$ cat config.mk
export PLATFORM = ihp-sg13g2
export DESIGN_NAME = mat_tile_reader_flat
export DESIGN_NICKNAME = d
export VERILOG_FILES = /design/src/rtl/mat_tile_reader_pkg.sv /design/src/rtl/mat_tile_reader_if.sv /design/src/rtl/mat_tile_reader_rd_valid_pipe.sv /design/src/rtl/mat_tile_reader.sv /design/src/flat_wrapper.sv
export SDC_FILE = /design/constraint.sdc
export NUM_CORES = 1
export LEC_CHECK = 0
export ABC_AREA = 1
export ABC_CLOCK_PERIOD_IN_PS = 2780
export BUFFER_PORTS_ARGS = -buffer_cell sg13g2_buf_2
export CORE_MARGIN = 22
export CORE_UTILIZATION = 55
export CTS_BUF_LIST = sg13g2_buf_16
export DETAILED_ROUTE_END_ITERATION = 8
export PLACE_DENSITY = 0.77
export SYNTH_ARGS = -nofsm -noshare
export SYNTH_HDL_FRONTEND = slang
export SYNTH_HIERARCHICAL = 1
export SYNTH_SLANG_ARGS = --single-unit
$ cat constraint.sdc
create_clock -name clk -period 2.78 [get_ports clk]
set_clock_uncertainty 0.15 [all_clocks]
set_input_delay 0.556 -clock clk [delete_from_list [all_inputs] [get_ports clk]]
set_output_delay 0.556 -clock clk [all_outputs]
set_load 0.01 [all_outputs]
$ cat src/rtl/mat_tile_reader_pkg.sv
// Shared types and constants for the matrix tile read sequencer.
package mat_tile_reader_pkg;

  localparam int ADDR_W      = 16;
  localparam int DATA_W      = 16;
  localparam int MAX_MEM_LAT = 4;

  typedef enum logic [1:0] {
    IDLE  = 2'd0,
    RUN   = 2'd1,
    DRAIN = 2'd2,
    FIN   = 2'd3
  } state_t;

endpackage

$ cat src/rtl/mat_tile_reader_if.sv
// Controller/memory/stream signal bundle of the tile reader; the reader uses the slave side.
interface mat_tile_reader_if;
  import mat_tile_reader_pkg::*;

  logic              start;
  logic [ADDR_W-1:0] base_addr;
  logic [ADDR_W-1:0] n_rows;
  logic [ADDR_W-1:0] n_cols;
  logic [ADDR_W-1:0] row_stride;
  logic              stall;
  logic [ADDR_W-1:0] mem_addr;
  logic              mem_rd_en;
  logic [DATA_W-1:0] mem_rd_data;
  logic [DATA_W-1:0] data_out;
  logic              data_valid;
  logic              last;
  logic              busy;
  logic              done;

  modport slave (
    input  start, base_addr, n_rows, n_cols, row_stride, stall, mem_rd_data,
    output mem_addr, mem_rd_en, data_out, data_valid, last, busy, done
  );

  modport master (
    output start, base_addr, n_rows, n_cols, row_stride, stall, mem_rd_data,
    input  mem_addr, mem_rd_en, data_out, data_valid, last, busy, done
  );

endinterface

$ cat src/rtl/mat_tile_reader_rd_valid_pipe.sv
// Valid/last tag pipeline that tracks each issued read until its data returns from memory.
module rd_valid_pipe
  import mat_tile_reader_pkg::*;
#(
  parameter int MEM_LAT = 1
) (
  input  logic clk,
  input  logic reset,
  input  logic in_valid,
  input  logic in_last,
  output logic out_valid,
  output logic out_last
);

  // Out-of-range latencies are illegal; clamp so the structure still elaborates.
  localparam int DEPTH = (MEM_LAT < 1) ? 1 :
                         ((MEM_LAT > MAX_MEM_LAT) ? MAX_MEM_LAT : MEM_LAT);

  logic [DEPTH-1:0] valid_r;
  logic [DEPTH-1:0] last_r;

  always_ff @(posedge clk) begin
    if (reset) begin
      valid_r <= {DEPTH{1'b0}};
      last_r  <= {DEPTH{1'b0}};
    end else begin
      valid_r[0] <= in_valid;
      last_r[0]  <= in_last;
      for (int i = 1; i < DEPTH; i++) begin
        valid_r[i] <= valid_r[i-1];
        last_r[i]  <= last_r[i-1];
      end
    end
  end

  assign out_valid = valid_r[DEPTH-1];
  assign out_last  = last_r[DEPTH-1];

endmodule

$ cat src/rtl/mat_tile_reader.sv
// Walks a rectangular tile of data memory row by row, one read per unstalled cycle,
// and returns the words in order with valid/last flags.
module mat_tile_reader
  import mat_tile_reader_pkg::*;
#(
  parameter int MEM_LAT = 1
) (
  input  logic             clk,
  input  logic             reset,
  mat_tile_reader_if.slave bus
);

  state_t            state_r;
  state_t            state_nxt;
  logic [ADDR_W-1:0] n_rows_r;
  logic [ADDR_W-1:0] n_cols_r;
  logic [ADDR_W-1:0] stride_r;
  logic [ADDR_W-1:0] row_r;
  logic [ADDR_W-1:0] col_r;
  logic [ADDR_W-1:0] row_base_r;
  logic [DATA_W-1:0] data_out_r;
  logic              data_valid_r;
  logic              last_r;
  logic              start_s;
  logic              issue_s;
  logic              col_end_s;
  logic              row_end_s;
  logic              issue_last_s;
  logic              pipe_valid_s;
  logic              pipe_last_s;

  assign start_s      = (state_r == IDLE) && bus.start;
  assign issue_s      = (state_r == RUN) && !bus.stall;
  assign col_end_s    = (col_r == (n_cols_r - 16'd1));
  assign row_end_s    = (row_r == (n_rows_r - 16'd1));
  assign issue_last_s = issue_s && col_end_s && row_end_s;

  always_ff @(posedge clk) begin
    if (reset) begin
      state_r <= IDLE;
    end else begin
      state_r <= state_nxt;
    end
  end

  always_comb begin
    state_nxt = state_r;
    case (state_r)
      IDLE: begin
        if (bus.start) begin
          if ((bus.n_rows == 16'd0) || (bus.n_cols == 16'd0)) begin
            state_nxt = FIN;
          end else begin
            state_nxt = RUN;
          end
        end else begin
          state_nxt = IDLE;
        end
      end
      RUN: begin
        if (issue_last_s) begin
          state_nxt = DRAIN;
        end else begin
          state_nxt = RUN;
        end
      end
      // The final word is visible on the outputs this cycle, so done follows next.
      DRAIN: begin
        if (data_valid_r && last_r) begin
          state_nxt = FIN;
        end else begin
          state_nxt = DRAIN;
        end
      end
      FIN:     state_nxt = IDLE;
      default: state_nxt = IDLE;
    endcase
  end

  // Tile parameters and row/column walk; row_base carries the running row start address.
  always_ff @(posedge clk) begin
    if (reset) begin
      n_rows_r   <= 16'd0;
      n_cols_r   <= 16'd0;
      stride_r   <= 16'd0;
      row_r      <= 16'd0;
      col_r      <= 16'd0;
      row_base_r <= 16'd0;
    end else if (start_s) begin
      n_rows_r   <= bus.n_rows;
      n_cols_r   <= bus.n_cols;
      stride_r   <= bus.row_stride;
      row_r      <= 16'd0;
      col_r      <= 16'd0;
      row_base_r <= bus.base_addr;
    end else if (issue_s) begin
      if (col_end_s) begin
        col_r      <= 16'd0;
        row_base_r <= row_base_r + stride_r;
        row_r      <= row_r + 16'd1;
      end else begin
        col_r      <= col_r + 16'd1;
      end
    end
  end

  rd_valid_pipe #(
    .MEM_LAT (MEM_LAT)
  ) u_rd_valid_pipe (
    .clk       (clk),
    .reset     (reset),
    .in_valid  (issue_s),
    .in_last   (issue_last_s),
    .out_valid (pipe_valid_s),
    .out_last  (pipe_last_s)
  );

  always_ff @(posedge clk) begin
    if (reset) begin
      data_out_r   <= 16'd0;
      data_valid_r <= 1'b0;
      last_r       <= 1'b0;
    end else begin
      data_valid_r <= pipe_valid_s;
      last_r       <= pipe_valid_s && pipe_last_s;
      if (pipe_valid_s) begin
        data_out_r <= bus.mem_rd_data;
      end
    end
  end

  assign bus.mem_rd_en  = issue_s;
  assign bus.mem_addr   = issue_s ? (row_base_r + col_r) : 16'd0;
  assign bus.data_out   = data_out_r;
  assign bus.data_valid = data_valid_r;
  assign bus.last       = last_r;
  assign bus.busy       = (state_r != IDLE);
  assign bus.done       = (state_r == FIN);

endmodule

$ cat src/flat_wrapper.sv
// flat-port wrapper written by rule: the top's interface ports become plain ports
module mat_tile_reader_flat import mat_tile_reader_pkg::*;
#(
  parameter int MEM_LAT = 1
)
  (clk, reset, bus_start, bus_base_addr, bus_n_rows, bus_n_cols, bus_row_stride, bus_stall, bus_mem_rd_data, bus_mem_addr, bus_mem_rd_en, bus_data_out, bus_data_valid, bus_last, bus_busy, bus_done);
  mat_tile_reader_if bus_i ();
  input  logic clk;
  input  logic reset;
  input wire logic [$bits(bus_i.start)-1:0] bus_start;
  input wire logic [$bits(bus_i.base_addr)-1:0] bus_base_addr;
  input wire logic [$bits(bus_i.n_rows)-1:0] bus_n_rows;
  input wire logic [$bits(bus_i.n_cols)-1:0] bus_n_cols;
  input wire logic [$bits(bus_i.row_stride)-1:0] bus_row_stride;
  input wire logic [$bits(bus_i.stall)-1:0] bus_stall;
  input wire logic [$bits(bus_i.mem_rd_data)-1:0] bus_mem_rd_data;
  output wire logic [$bits(bus_i.mem_addr)-1:0] bus_mem_addr;
  output wire logic [$bits(bus_i.mem_rd_en)-1:0] bus_mem_rd_en;
  output wire logic [$bits(bus_i.data_out)-1:0] bus_data_out;
  output wire logic [$bits(bus_i.data_valid)-1:0] bus_data_valid;
  output wire logic [$bits(bus_i.last)-1:0] bus_last;
  output wire logic [$bits(bus_i.busy)-1:0] bus_busy;
  output wire logic [$bits(bus_i.done)-1:0] bus_done;
  assign bus_i.start = bus_start;
  assign bus_i.base_addr = bus_base_addr;
  assign bus_i.n_rows = bus_n_rows;
  assign bus_i.n_cols = bus_n_cols;
  assign bus_i.row_stride = bus_row_stride;
  assign bus_i.stall = bus_stall;
  assign bus_i.mem_rd_data = bus_mem_rd_data;
  assign bus_mem_addr = bus_i.mem_addr;
  assign bus_mem_rd_en = bus_i.mem_rd_en;
  assign bus_data_out = bus_i.data_out;
  assign bus_data_valid = bus_i.data_valid;
  assign bus_last = bus_i.last;
  assign bus_busy = bus_i.busy;
  assign bus_done = bus_i.done;
  mat_tile_reader #(.MEM_LAT(MEM_LAT)) u_core (.clk(clk), .reset(reset), .bus(bus_i));
endmodule
==> results of run 1 <==
metal layers:
| layer | track usage, % | up-vias | part of all wire, % |
|---|---|---|---|
| Metal1 | - | 3937 | - |
| Metal2 | 26.0 | 3340 | 51 |
| Metal3 | 16.1 | 299 | 43 |
| Metal4 | 0.789 | 0 | 6.0 |
| Metal5 | 0 | - | 0 |
cells in the mapped netlist:
master and count:
a21o_1 2, a21oi_1 116, a22oi_1 3, and2_1 9
and2_2 1, and3_1 7, buf_1 29, buf_2 2
buf_4 2, buf_8 6, dfrbpq_1 118, inv_1 132
inv_2 10, inv_4 2, inv_8 1, nand2_1 148
nand2_2 6, nand2b_1 17, nand2b_2 1, nand3_1 26
nand3b_1 7, nand4_1 14, nor2_1 70, nor2_2 19
nor2b_1 17, nor3_1 26, nor3_2 6, nor4_1 13
o21ai_1 104, tiehi 2, xnor2_1 53, xor2_1 16
cell type report:
cell class / instances / area share, %
multi-input combinational: 681 / 35.3
sequential: 118 / 31.6
clock buffer: 49 / 12.1
timing repair buffer: 255 / 11.4
tie: 118 / 4.68
inverter: 145 / 4.56
clock inverter: 10 / 0.297
sequential cells by signal, summed over array words and instances, names as in the netlist:
name and count:
u_core/bus.data_out 16, u_core/col_r 16, u_core/n_cols_r 16, u_core/n_rows_r 16
u_core/row_base_r 16, u_core/row_r 16, u_core/stride_r 16, u_core/state_r 2
u_core/bus.data_valid 1, u_core/bus.last 1, u_core/u_rd_valid_pipe/out_last 1, u_core/u_rd_valid_pipe/out_valid 1
what timing repair did:
| action | 4_1_cts | 5_1_grt |
|---|---|---|
| gates resized for setup | 11 | 19 |
| setup endpoints to repair | 4 | 29 |
| pin swaps | 5 | 12 |
| setup buffers | 87 | 23 |
metrics by stage:
stage	power, uW	std cells	area, um2	hold WS, ns
after detailed placement	2930	1234	15300	0.106
after CTS	6330	1380	18300	0.117
after global placement	2920	1234	15300	0.103
after floorplan	2790	1101	14200	0.0989
final	6340	1376	18300	0.109
after global routing	6520	1376	18300	0.125
cells by family after synthesis:
kind of cell / Yosys count / synth area share, %
AO/OA/AOI/OAI: 225 / 15.3
XOR/XNOR: 69 / 7.48
buffers and inverters: 184 / 9.19
flip-flops: 118 / 43.2
other: 2 / 0.108
AND/OR/NAND/NOR: 387 / 24.7
cell usage in the layout (no fill, tap or decap), drive strengths merged:
| master | count |
|---|---|
| nand4 | 14 |
| xnor2 | 53 |
| nand2b | 18 |
| inv | 155 |
| nand3 | 26 |
| and3 | 7 |
| xor2 | 16 |
| dfrbpq | 118 |
| buf | 304 |
| a21oi | 116 |
| and2 | 10 |
| nor3 | 32 |
| o21ai | 104 |
| nor2 | 89 |
| a22oi | 3 |
| nor2b | 17 |
| tiehi | 118 |
| nand2 | 154 |
| nand3b | 7 |
| nor4 | 13 |
| a21o | 2 |
power breakdown:
part	total (uW)	internal (uW)	switching, uW
Combinational	504	203	301
Clock	3370	2560	817
Sequential	2460	2410	46.8
Total	6340	5170	1160
worst max-delay path, stage by stage, from the launching register on:
cell and delay, ns:
dfrbpq_2 0.19, xor2_1 0.12, nand2_2 0.06, buf_1 0.08, buf_1 0.08, buf_1 0.08
buf_1 0.07, buf_1 0.06, buf_1 0.06, buf_1 0.07, buf_1 0.08, buf_1 0.08
buf_1 0.07, buf_1 0.07, buf_1 0.07, buf_1 0.09, buf_1 0.10, buf_1 0.07
buf_1 0.07, buf_1 0.07, buf_1 0.07, buf_1 0.07, nor2b_2 0.12, buf_2 0.10
how the worst min path moves through the flow:
stage | endpoint | cells after the start | startpoint | slack [ns]
finish | u_core/bus.last | 1 | u_core/u_rd_valid_pipe/out_last | 0.11
CTS | u_core/bus.last | 1 | u_core/u_rd_valid_pipe/out_last | 0.12
global route | u_core/bus.last | 1 | u_core/u_rd_valid_pipe/out_last | 0.12
detailed placement | u_core/bus.last | 1 | u_core/u_rd_valid_pipe/out_last | 0.11
global placement | u_core/bus.last | 1 | u_core/u_rd_valid_pipe/out_last | 0.10
floorplan | u_core/bus.last | 1 | u_core/u_rd_valid_pipe/out_last | 0.1
==> metrics, run 1 <==
GP Congestion=0.556; Synth Instances=985; Syn Area/Cell=13.6 um2; Req. time, crit path=2.07 ns; Setup crit start=u_core/row_base_r[1]; chip width=200 um; post-synthesis cell area=13400 um2; # fillers=1087; Synth top area share=43.2%; largest net degree at the start of global routing=17; post-placement setup slack=0.0563 ns; area leader, netlist=dfrbpq_1; FF+latch count, synth=118; Routed Antenna Nets=0; clock tree sinks=118; HPWL Detailed=21600 um; Sum Neg Setup Slack=-0.939 ns; reg-to-reg startpoint=u_core/n_cols_r[1]; Pwr Density=346 nW/um2; GRT Residual Overflow=0; Worst Path Arrival=2.29 ns; CTS tree=done; Critical Path End=bus_mem_addr[1]; TritonCTS buffer count=49; vias after detailed routing=7576; Seq. cell area=5790 um2; share of cells above drive strength 1=18.2%; critical path endpoint category=output pin; Core Footprint=24100 um2; die area=40000 um2; Max clock buf depth=3; RSZ-0062 raised after global routing=true; fin. max-slew vios=0; R2R cell count=19; Residual DRC=0; sequential fraction of the synthesis area=43.2%; DR iter-0 viols=386; fin crit period=3.00 ns; crit start category=flop; root buf cell=buf_16; initial core utilization=55.6%; diode count=0; Die H=200 um; multi-input logic area=6470 um2; outcome=finished, violations left; htree depth=5; CP Max Fanout=3; Clock Pin Slew Worst Setup and Hold Paths=0.02 ns; top post-synthesis cells by area=dfrbpq_1, nand2_1, a21oi_1, o21ai_1, xnor2_1; Worst Max-Slew Pin Slew=0.237 ns; Metal4 WL=1830 um; number of port buffers=120; Hold Vio Cnt, Final=0; Util after Layout=76.0%; first-pass GRT wire length=47600 um; Max Cap Viol=0; FF-to-FF End=u_core/col_r[9]; Tcrit/Tclk final=108%; max_slew headroom=90.5%; failing checks=fanout limit, setup timing; Site Rows=41; io pins=121; CP Class=reg -> out; gr usage total=10.4%; final setup vio count=7; Worst R2R Setup Slack=0.24 ns; worst min-delay path category=reg -> reg; Worst Setup Slack, final=-0.220 ns; count of different cell masters after synthesis=32; Peak Freq=333 MHz; Nets=1452; Routed WL=30700 um; initial antenna violation count=0; Metal2 Wirelength=15700 um; Peak VDD IR=9.13 mV; number of global-route vias before repair=7423; Syn. warnings=5; Avg WL per Cell=22.3 um; drt first pass iters=4; Vias/cell=5.51; DR WL Metal3=13200 um; cts hold-fix bufs=0; synthesis-to-finish area growth=36.8%; Tap Count=0; Leak=0.498 uW; max-fanout violation count=1; worst skew pair latency=0.29 ns
(Power assumes the default switching activity.)
==> run 2, diff against run 1 <==
--- a/config.mk
+++ b/config.mk
@@ -8,7 +8,6 @@
 export ABC_AREA = 1
 export ABC_CLOCK_PERIOD_IN_PS = 2780
 export BUFFER_PORTS_ARGS = -buffer_cell sg13g2_buf_2
-export CORE_MARGIN = 22
 export CORE_UTILIZATION = 55
 export CTS_BUF_LIST = sg13g2_buf_16
 export DETAILED_ROUTE_END_ITERATION = 8
==> run 2 against run 1 <==
Compared with the run above:
- the run still ends with fanout limit, setup timing unresolved
- clock power hardly changed
- worst hold slack better by 0.0019 ns
- cell count is 2.5% lower
- routed wire length is 6.7% lower
- fmax hardly changed
- register-to-register slack worse by 0.05 ns
- die area is 8.8% lower
==> metrics, run 2 (synthesis results as in run 1) <==
Routed WL=28600 um (was 30700 um); Routed Antenna Nets=0 (unchanged); first-pass GRT wire length=45000 um (was 47600 um); io pins=121 (unchanged); Core Footprint=23500 um2 (was 24100 um2); Req. time, crit path=2.07 ns (about the same); die area=36500 um2 (was 40000 um2); HPWL Detailed=20700 um (was 21600 um); DP Area=15300 um2 (about the same); CP Class=reg -> out (unchanged); Metal2 Wirelength=14700 um (was 15700 um); worst skew pair latency=0.29 ns (about the same); Max clock buf depth=3 (unchanged); Metal4 WL=1300 um (was 1830 um); reg-to-reg startpoint=u_core/n_cols_r[1] (unchanged); Hold Vio Cnt, Final=0 (unchanged); busiest grt layer=Metal2 (unchanged); Clock Pin Slew Worst Setup and Hold Paths=0.02 ns (about the same); diode count=0 (unchanged); root buf cell=buf_16 (unchanged); Avg WL per Cell=21.3 um (was 22.3 um); worst min-delay path category=reg -> reg (unchanged); Peak VDD IR=7.14 mV (was 9.13 mV); Critical Path End=bus_mem_addr[14] (was bus_mem_addr[1]); Worst R2R Setup Slack=0.19 ns (was 0.24 ns); CTS tree=done (unchanged); Worst Path Arrival=2.30 ns (was 2.29 ns); largest net degree at the start of global routing=17 (unchanged); Metal4 GRT Util=0.464% (was 0.789%); fin. max-slew vios=0 (unchanged); Util after Layout=76.7% (was 76.0%); Worst Max-Slew Pin Slew=0.335 ns (was 0.237 ns); # fillers=1055 (was 1087); Tcrit/Tclk final=108% (about the same); CP Max Fanout=2 (was 3); Tap Count=0 (unchanged); FF-to-FF End=u_core/col_r[10] (was u_core/col_r[9]); Pwr Density=350 nW/um2 (was 346 nW/um2); number of global-route vias before repair=7342 (was 7423); most frequent cells in the layout=inv_1, nand2_1, buf_2 (was inv_1, nand2_1, buf_2, buf_1, tiehi); GP Congestion=0.543 (was 0.556); GRT Residual Overflow=0 (unchanged); Die H=191 um (was 200 um); TritonCTS buffer count=49 (unchanged); chip width=191 um (was 200 um); routing usage on Metal2=25.8% (was 26.0%); drt first pass iters=5 (was 4); cts hold-fix bufs=0 (unchanged); synthesis-to-finish area growth=34.7% (was 36.8%); Residual DRC=0 (unchanged); final setup vio count=5 (was 7); vias after detailed routing=7326 (was 7576); max-fanout violation count=1 (unchanged); Hold Path Stages=1 (unchanged); Site Rows=40 (was 41); outcome=finished, violations left (unchanged); DR iter-0 viols=549 (was 386); share of cells above drive strength 1=18.0% (was 18.2%); Setup crit start=u_core/row_base_r[1] (unchanged); Vias/cell=5.46 (was 5.51); Fin Hold WS=0.111 ns (was 0.109 ns); Max Cap Viol=0 (unchanged); Leak=0.475 uW (was 0.498 uW); number of port buffers=120 (unchanged); Peak Freq=333 MHz (about the same); initial core utilization=57.0% (was 55.6%); cell area after layout=18000 um2 (was 18300 um2); Nets=1418 (was 1452); failing checks=fanout limit, setup timing (unchanged); RSZ-0062 raised after global routing=true (unchanged); htree depth=5 (unchanged); DR WL Metal3=12600 um (was 13200 um); R2R cell count=18 (was 19); critical path endpoint category=output pin (unchanged); multi-input logic area=6440 um2 (was 6470 um2); crit start category=flop (unchanged); clock tree sinks=118 (unchanged); max_slew headroom=86.6% (was 90.5%); initial antenna violation count=0 (unchanged); fin crit period=3.00 ns (about the same); gr usage total=10.6% (was 10.4%); GR Metal3 Demand/Resource=17.2% (was 16.1%); Worst Setup Slack, final=-0.223 ns (was -0.220 ns); Seq. cell area=5790 um2 (unchanged); Sum Neg Setup Slack=-0.878 ns (was -0.939 ns)
run 2: how the worst min path moves through the flow:
| stage | start | end |
|---|---|---|
| after floorplan | u_core/u_rd_valid_pipe/out_last | u_core/bus.last |
| after global placement | u_core/u_rd_valid_pipe/out_last | u_core/bus.last |
| after detailed placement | u_core/u_rd_valid_pipe/out_last | u_core/bus.last |
| after CTS | u_core/u_rd_valid_pipe/out_last | u_core/bus.last |
| after global routing | u_core/u_rd_valid_pipe/out_last | u_core/bus.last |
| final | u_core/u_rd_valid_pipe/out_last | u_core/bus.last |
run 2: timing repair:
item                       in CTS  in global routing
setup buffers                  40                 14
pin swaps                       6                 13
gates resized for setup         9                 14
setup endpoints to repair       4                 39
run 2: critical path: stages (launching register included):
cell	delay, ns
dfrbpq_2	0.18
xor2_1	0.16
nand2_2	0.08
o21ai_1	0.08
nand2_1	0.11
o21ai_1	0.10
nand2_2	0.09
nand3_1	0.06
nand3b_1	0.11
nand2_1	0.06
nand3_1	0.11
nand2_2	0.07
nand3_1	0.10
nand2_2	0.05
nand2_1	0.07
o21ai_1	0.13
nand2_1	0.10
nand2b_1	0.07
nand3_1	0.07
nand2_1	0.05
nor2_1	0.04
buf_2	0.08
run 2: cell type report:
cell class	instances	share of cell area (%)
multi-input combinational	681	35.7
sequential	118	32.1
clock buffer	49	12.3
timing repair buffer	221	10.2
tie	118	4.75
inverter	145	4.63
clock inverter	10	0.302
run 2: power breakdown:
group | switching, uW | internal (uW) | total [uW]
combinational | 293 | 195 | 488
sequential | 48.2 | 2410 | 2460
clock | 815 | 2560 | 3370
total | 1160 | 5160 | 6320
run 2: routing by layer:
| metal | part of all wire (%) | up-vias |
|---|---|---|
| Metal1 | - | 3880 |
| Metal2 | 51 | 3214 |
| Metal3 | 44 | 232 |
| Metal4 | 4.6 | 0 |
| Metal5 | 0 | - |
run 2: through the flow:
| step | setup slack [ns] | power, uW | std cells |
|---|---|---|---|
| floorplan | 0.261 | 2790 | 1101 |
| CTS | -0.0727 | 6320 | 1334 |
| detailed placement | 0.0935 | 2930 | 1235 |
| global route | -0.496 | 6500 | 1342 |
| finish | -0.223 | 6320 | 1342 |
| global placement | 0.140 | 2920 | 1235 |
==> run 3, diff against run 2 <==
--- a/config.mk
+++ b/config.mk
@@ -11,8 +11,7 @@
 export CORE_UTILIZATION = 55
 export CTS_BUF_LIST = sg13g2_buf_16
 export DETAILED_ROUTE_END_ITERATION = 8
-export PLACE_DENSITY = 0.77
+export PLACE_DENSITY = 0.78
 export SYNTH_ARGS = -nofsm -noshare
 export SYNTH_HDL_FRONTEND = slang
-export SYNTH_HIERARCHICAL = 1
 export SYNTH_SLANG_ARGS = --single-unit
==> run 3 against run 2 <==
Compared with the run above:
- first-iteration DRC count down 27%
- the flow still finishes with violations (fanout limit, setup timing)
- critical endpoint is now bus_mem_addr[2]
- clock-buffer cell count unchanged
- via count down 0.79%
- highest routed layer unchanged
==> metrics, run 3 <==
top post-synthesis cells by area=dfrbpq_1, a21oi_1, nand2_1, o21ai_1, xnor2_1 (was dfrbpq_1, nand2_1, a21oi_1, o21ai_1, xnor2_1); cts hold-fix bufs=0 (unchanged); Util after Layout=76.6% (was 76.7%); synth cell count leaders=nand2_1, inv_1, a21oi_1 (was nand2_1, inv_1, dfrbpq_1); Sum Neg Setup Slack=-0.987 ns (was -0.878 ns); post-synthesis cell area=13100 um2 (was 13400 um2); Residual DRC=0 (unchanged); critical path endpoint category=output pin (unchanged); Pwr Density=354 nW/um2 (was 350 nW/um2); CP Class=reg -> out (unchanged); diode count=0 (unchanged); clock tree sinks=118 (unchanged); Site Rows=40 (unchanged); GP Congestion=0.579 (was 0.543); Worst Path Arrival=2.30 ns (about the same); root buf cell=buf_16 (unchanged); Fin Hold WS=0.114 ns (was 0.111 ns); cells along the critical path=xor2_1, nand2_2, o21ai_1, buf_1, buf_1, buf_1, buf_1, buf_1, buf_1, buf_1, buf_1, buf_1, buf_1, buf_1, buf_1, buf_1, buf_1, buf_1, buf_1, buf_2, buf_1, o21ai_1, nor2b_1, buf_2 (was xor2_1, nand2_2, o21ai_1, nand2_1, o21ai_1, nand2_2, nand3_1, nand3b_1, nand2_1, nand3_1, nand2_2, nand3_1, nand2_2, nand2_1, o21ai_1, nand2_1, nand2b_1, nand3_1, nand2_1, nor2_1, buf_2); Synth Instances=972 (was 985); Tap Count=0 (unchanged); vias after detailed routing=7268 (was 7326); Leak=0.479 uW (was 0.475 uW); Tcrit/Tclk final=108% (about the same); TritonCTS buffer count=49 (unchanged); largest net degree at the start of global routing=17 (unchanged); synthesis-to-finish area growth=35.9% (was 34.7%); io pins=121 (unchanged); most frequent cells in the layout=inv_1, nand2_1, buf_2 (unchanged); worst skew pair latency=0.29 ns (about the same); drt first pass iters=5 (unchanged); htree depth=5 (unchanged); HPWL Detailed=19700 um (was 20700 um); most common cell type on the critical path=buf_1 (was nand2_1); crit start category=flop (unchanged); initial antenna violation count=0 (unchanged); Peak Freq=332 MHz (was 333 MHz); Worst Setup Slack, final=-0.230 ns (was -0.223 ns); DP Cell Count=1223 (was 1235); chip width=190 um (was 191 um); Die H=190 um (was 191 um); max-fanout violation count=1 (unchanged); Clock Pin Slew Worst Setup and Hold Paths=0.02 ns (about the same); CP Max Fanout=2 (unchanged); DR iter-0 viols=400 (was 549); Req. time, crit path=2.07 ns (about the same); count of different cell masters after synthesis=32 (unchanged); worst min-delay path category=reg -> reg (unchanged); area leader, netlist=dfrbpq_1 (unchanged); Synth top area share=44.0% (was 43.2%); Core Footprint=23300 um2 (was 23500 um2); Buf/Inv on CP=19 (was 1); Syn Area/Cell=13.5 um2 (was 13.6 um2); commonest non-fill, non-tap cell in the layout=inv_1; FF+latch count, synth=118 (unchanged); final setup vio count=6 (was 5); failing checks=fanout limit, setup timing (unchanged); Crit path max-delay family=buffers and inverters (was simple AND/OR/NAND/NOR gates); outcome=finished, violations left (unchanged); die area=35900 um2 (was 36500 um2); Vias/cell=5.46 (about the same); fin. max-slew vios=0 (unchanged); Most used DFF post-synth=dfrbpq_1 (unchanged); Max clock buf depth=3 (unchanged); fin crit period=3.01 ns (was 3.00 ns); Worst Max-Slew Pin Slew=0.283 ns (was 0.335 ns); Peak VDD IR=9.08 mV (was 7.14 mV); post-placement setup slack=0.0956 ns (was 0.0935 ns); Avg WL per Cell=21.0 um (was 21.3 um); fin cells=1332 (was 1342); Routed Antenna Nets=0 (unchanged); max_slew headroom=88.7% (was 86.6%); top-count cell post-synth=nand2_1 (unchanged); Routed WL=28000 um (was 28600 um); Max Cap Viol=0 (unchanged); Syn. warnings=1 (was 5); RSZ-0062 raised after global routing=true (unchanged); CTS tree=done (unchanged); Slowest cell on crit path=dfrbpq_2 (unchanged); GRT Residual Overflow=0 (unchanged); Nets=1408 (was 1418); Hold Vio Cnt, Final=0 (unchanged); share of cells above drive strength 1=15.8% (was 18.0%); slowest cell delay on critical path=0.18 ns (about the same); gr usage total=10.7% (was 10.6%); number of global-route vias before repair=7371 (was 7342); sequential fraction of the synthesis area=44.0% (was 43.2%); number of port buffers=120 (unchanged); first-pass GRT wire length=44800 um (was 45000 um); initial core utilization=56.4% (was 57.0%)
## run 3: cell types whose count changed after synthesis, sizes merged, moves of 4 or more
| cell | previous run | this run |
|---|---|---|
| nor2 | 89 | 77 |
| nand2 | 154 | 146 |
| and2 | 10 | 5 |
| nand3 | 26 | 31 |
| a21oi | 116 | 125 |
| nand4 | 14 | 10 |
| nand2b | 18 | 12 |
## run 3: metal layers
metal   routed length (um)  share of wire [%]  vias to the layer above  global-route usage [%]
Metal5                   0                  0                        -                       0
Metal4                1340                4.8                        0                   0.410
Metal3               12000                 43                      221                    16.2
Metal2               14700                 52                     3200                    27.3
Metal1                   -                  -                     3847                       -
## run 3: final timing paths
path                                         from                to  slack [ns]  cells past startpoint
setup reg to reg               u_core.n_cols_r[1]  u_core.col_r[11]        0.25                     21
hold / removal    u_core.u_rd_valid_pipe.out_last   u_core.bus.last        0.11                      1
hold reg to reg   u_core.u_rd_valid_pipe.out_last   u_core.bus.last        0.11                      1
setup / recovery             u_core.row_base_r[1]   bus_mem_addr[2]       -0.23                     24
## run 3: through the flow
stage,instance area (um2),total power (uW)
final,17800,6310
after global routing,17800,6480
after CTS,17900,6310
after detailed placement,15100,2910
after global placement,15100,2900
after floorplan,14000,2780
## run 3: cells by family after synthesis
group | synth area share, %
and+or+nand+nor | 22.7
AOI/OAI and AO/OA | 16.6
buffers and inverters | 8.91
DFF | 44.0
xor gates and xnor gates | 7.74
other | 0.0553
## run 3: repair_timing
action | CTS | global route
pin swaps | 11 | 13
setup buffers | 66 | 9
setup endpoints to repair | 4 | 39
gates resized for setup | 9 | 17
## run 3: final cells by class
type	count	area, um2
tie	118	856
fill	1003	5450
timing repair buffer	224	1860
sequential	118	5790
inverter	146	822
clock buffer	49	2220
clock inverter	10	54.4
multi-input combinational	667	6240
## run 3: power breakdown
group / switching [uW] / total, uW / internal [uW]
registers: 45.7 / 2460 / 2410
logic: 282 / 467 / 186
clock network: 830 / 3390 / 2560
## run 3: worst register-to-register path: stages (launching register included)
cell and delay [ns]:
dfrbpq_1 0.20, nor2_2 0.11, nand4_1 0.17, inv_2 0.06, nand4_1 0.11, nand3b_1 0.21
inv_2 0.06, nand2_2 0.06, nor2_2 0.08, nand2_2 0.06, nor2_2 0.12, a22oi_1 0.11
nand2_1 0.06, o21ai_1 0.07, nand3_1 0.08, nor2_2 0.05, nor2_2 0.14, inv_8 0.06
nor2_2 0.09, inv_4 0.05, buf_1 0.14, nor3_1 0.15
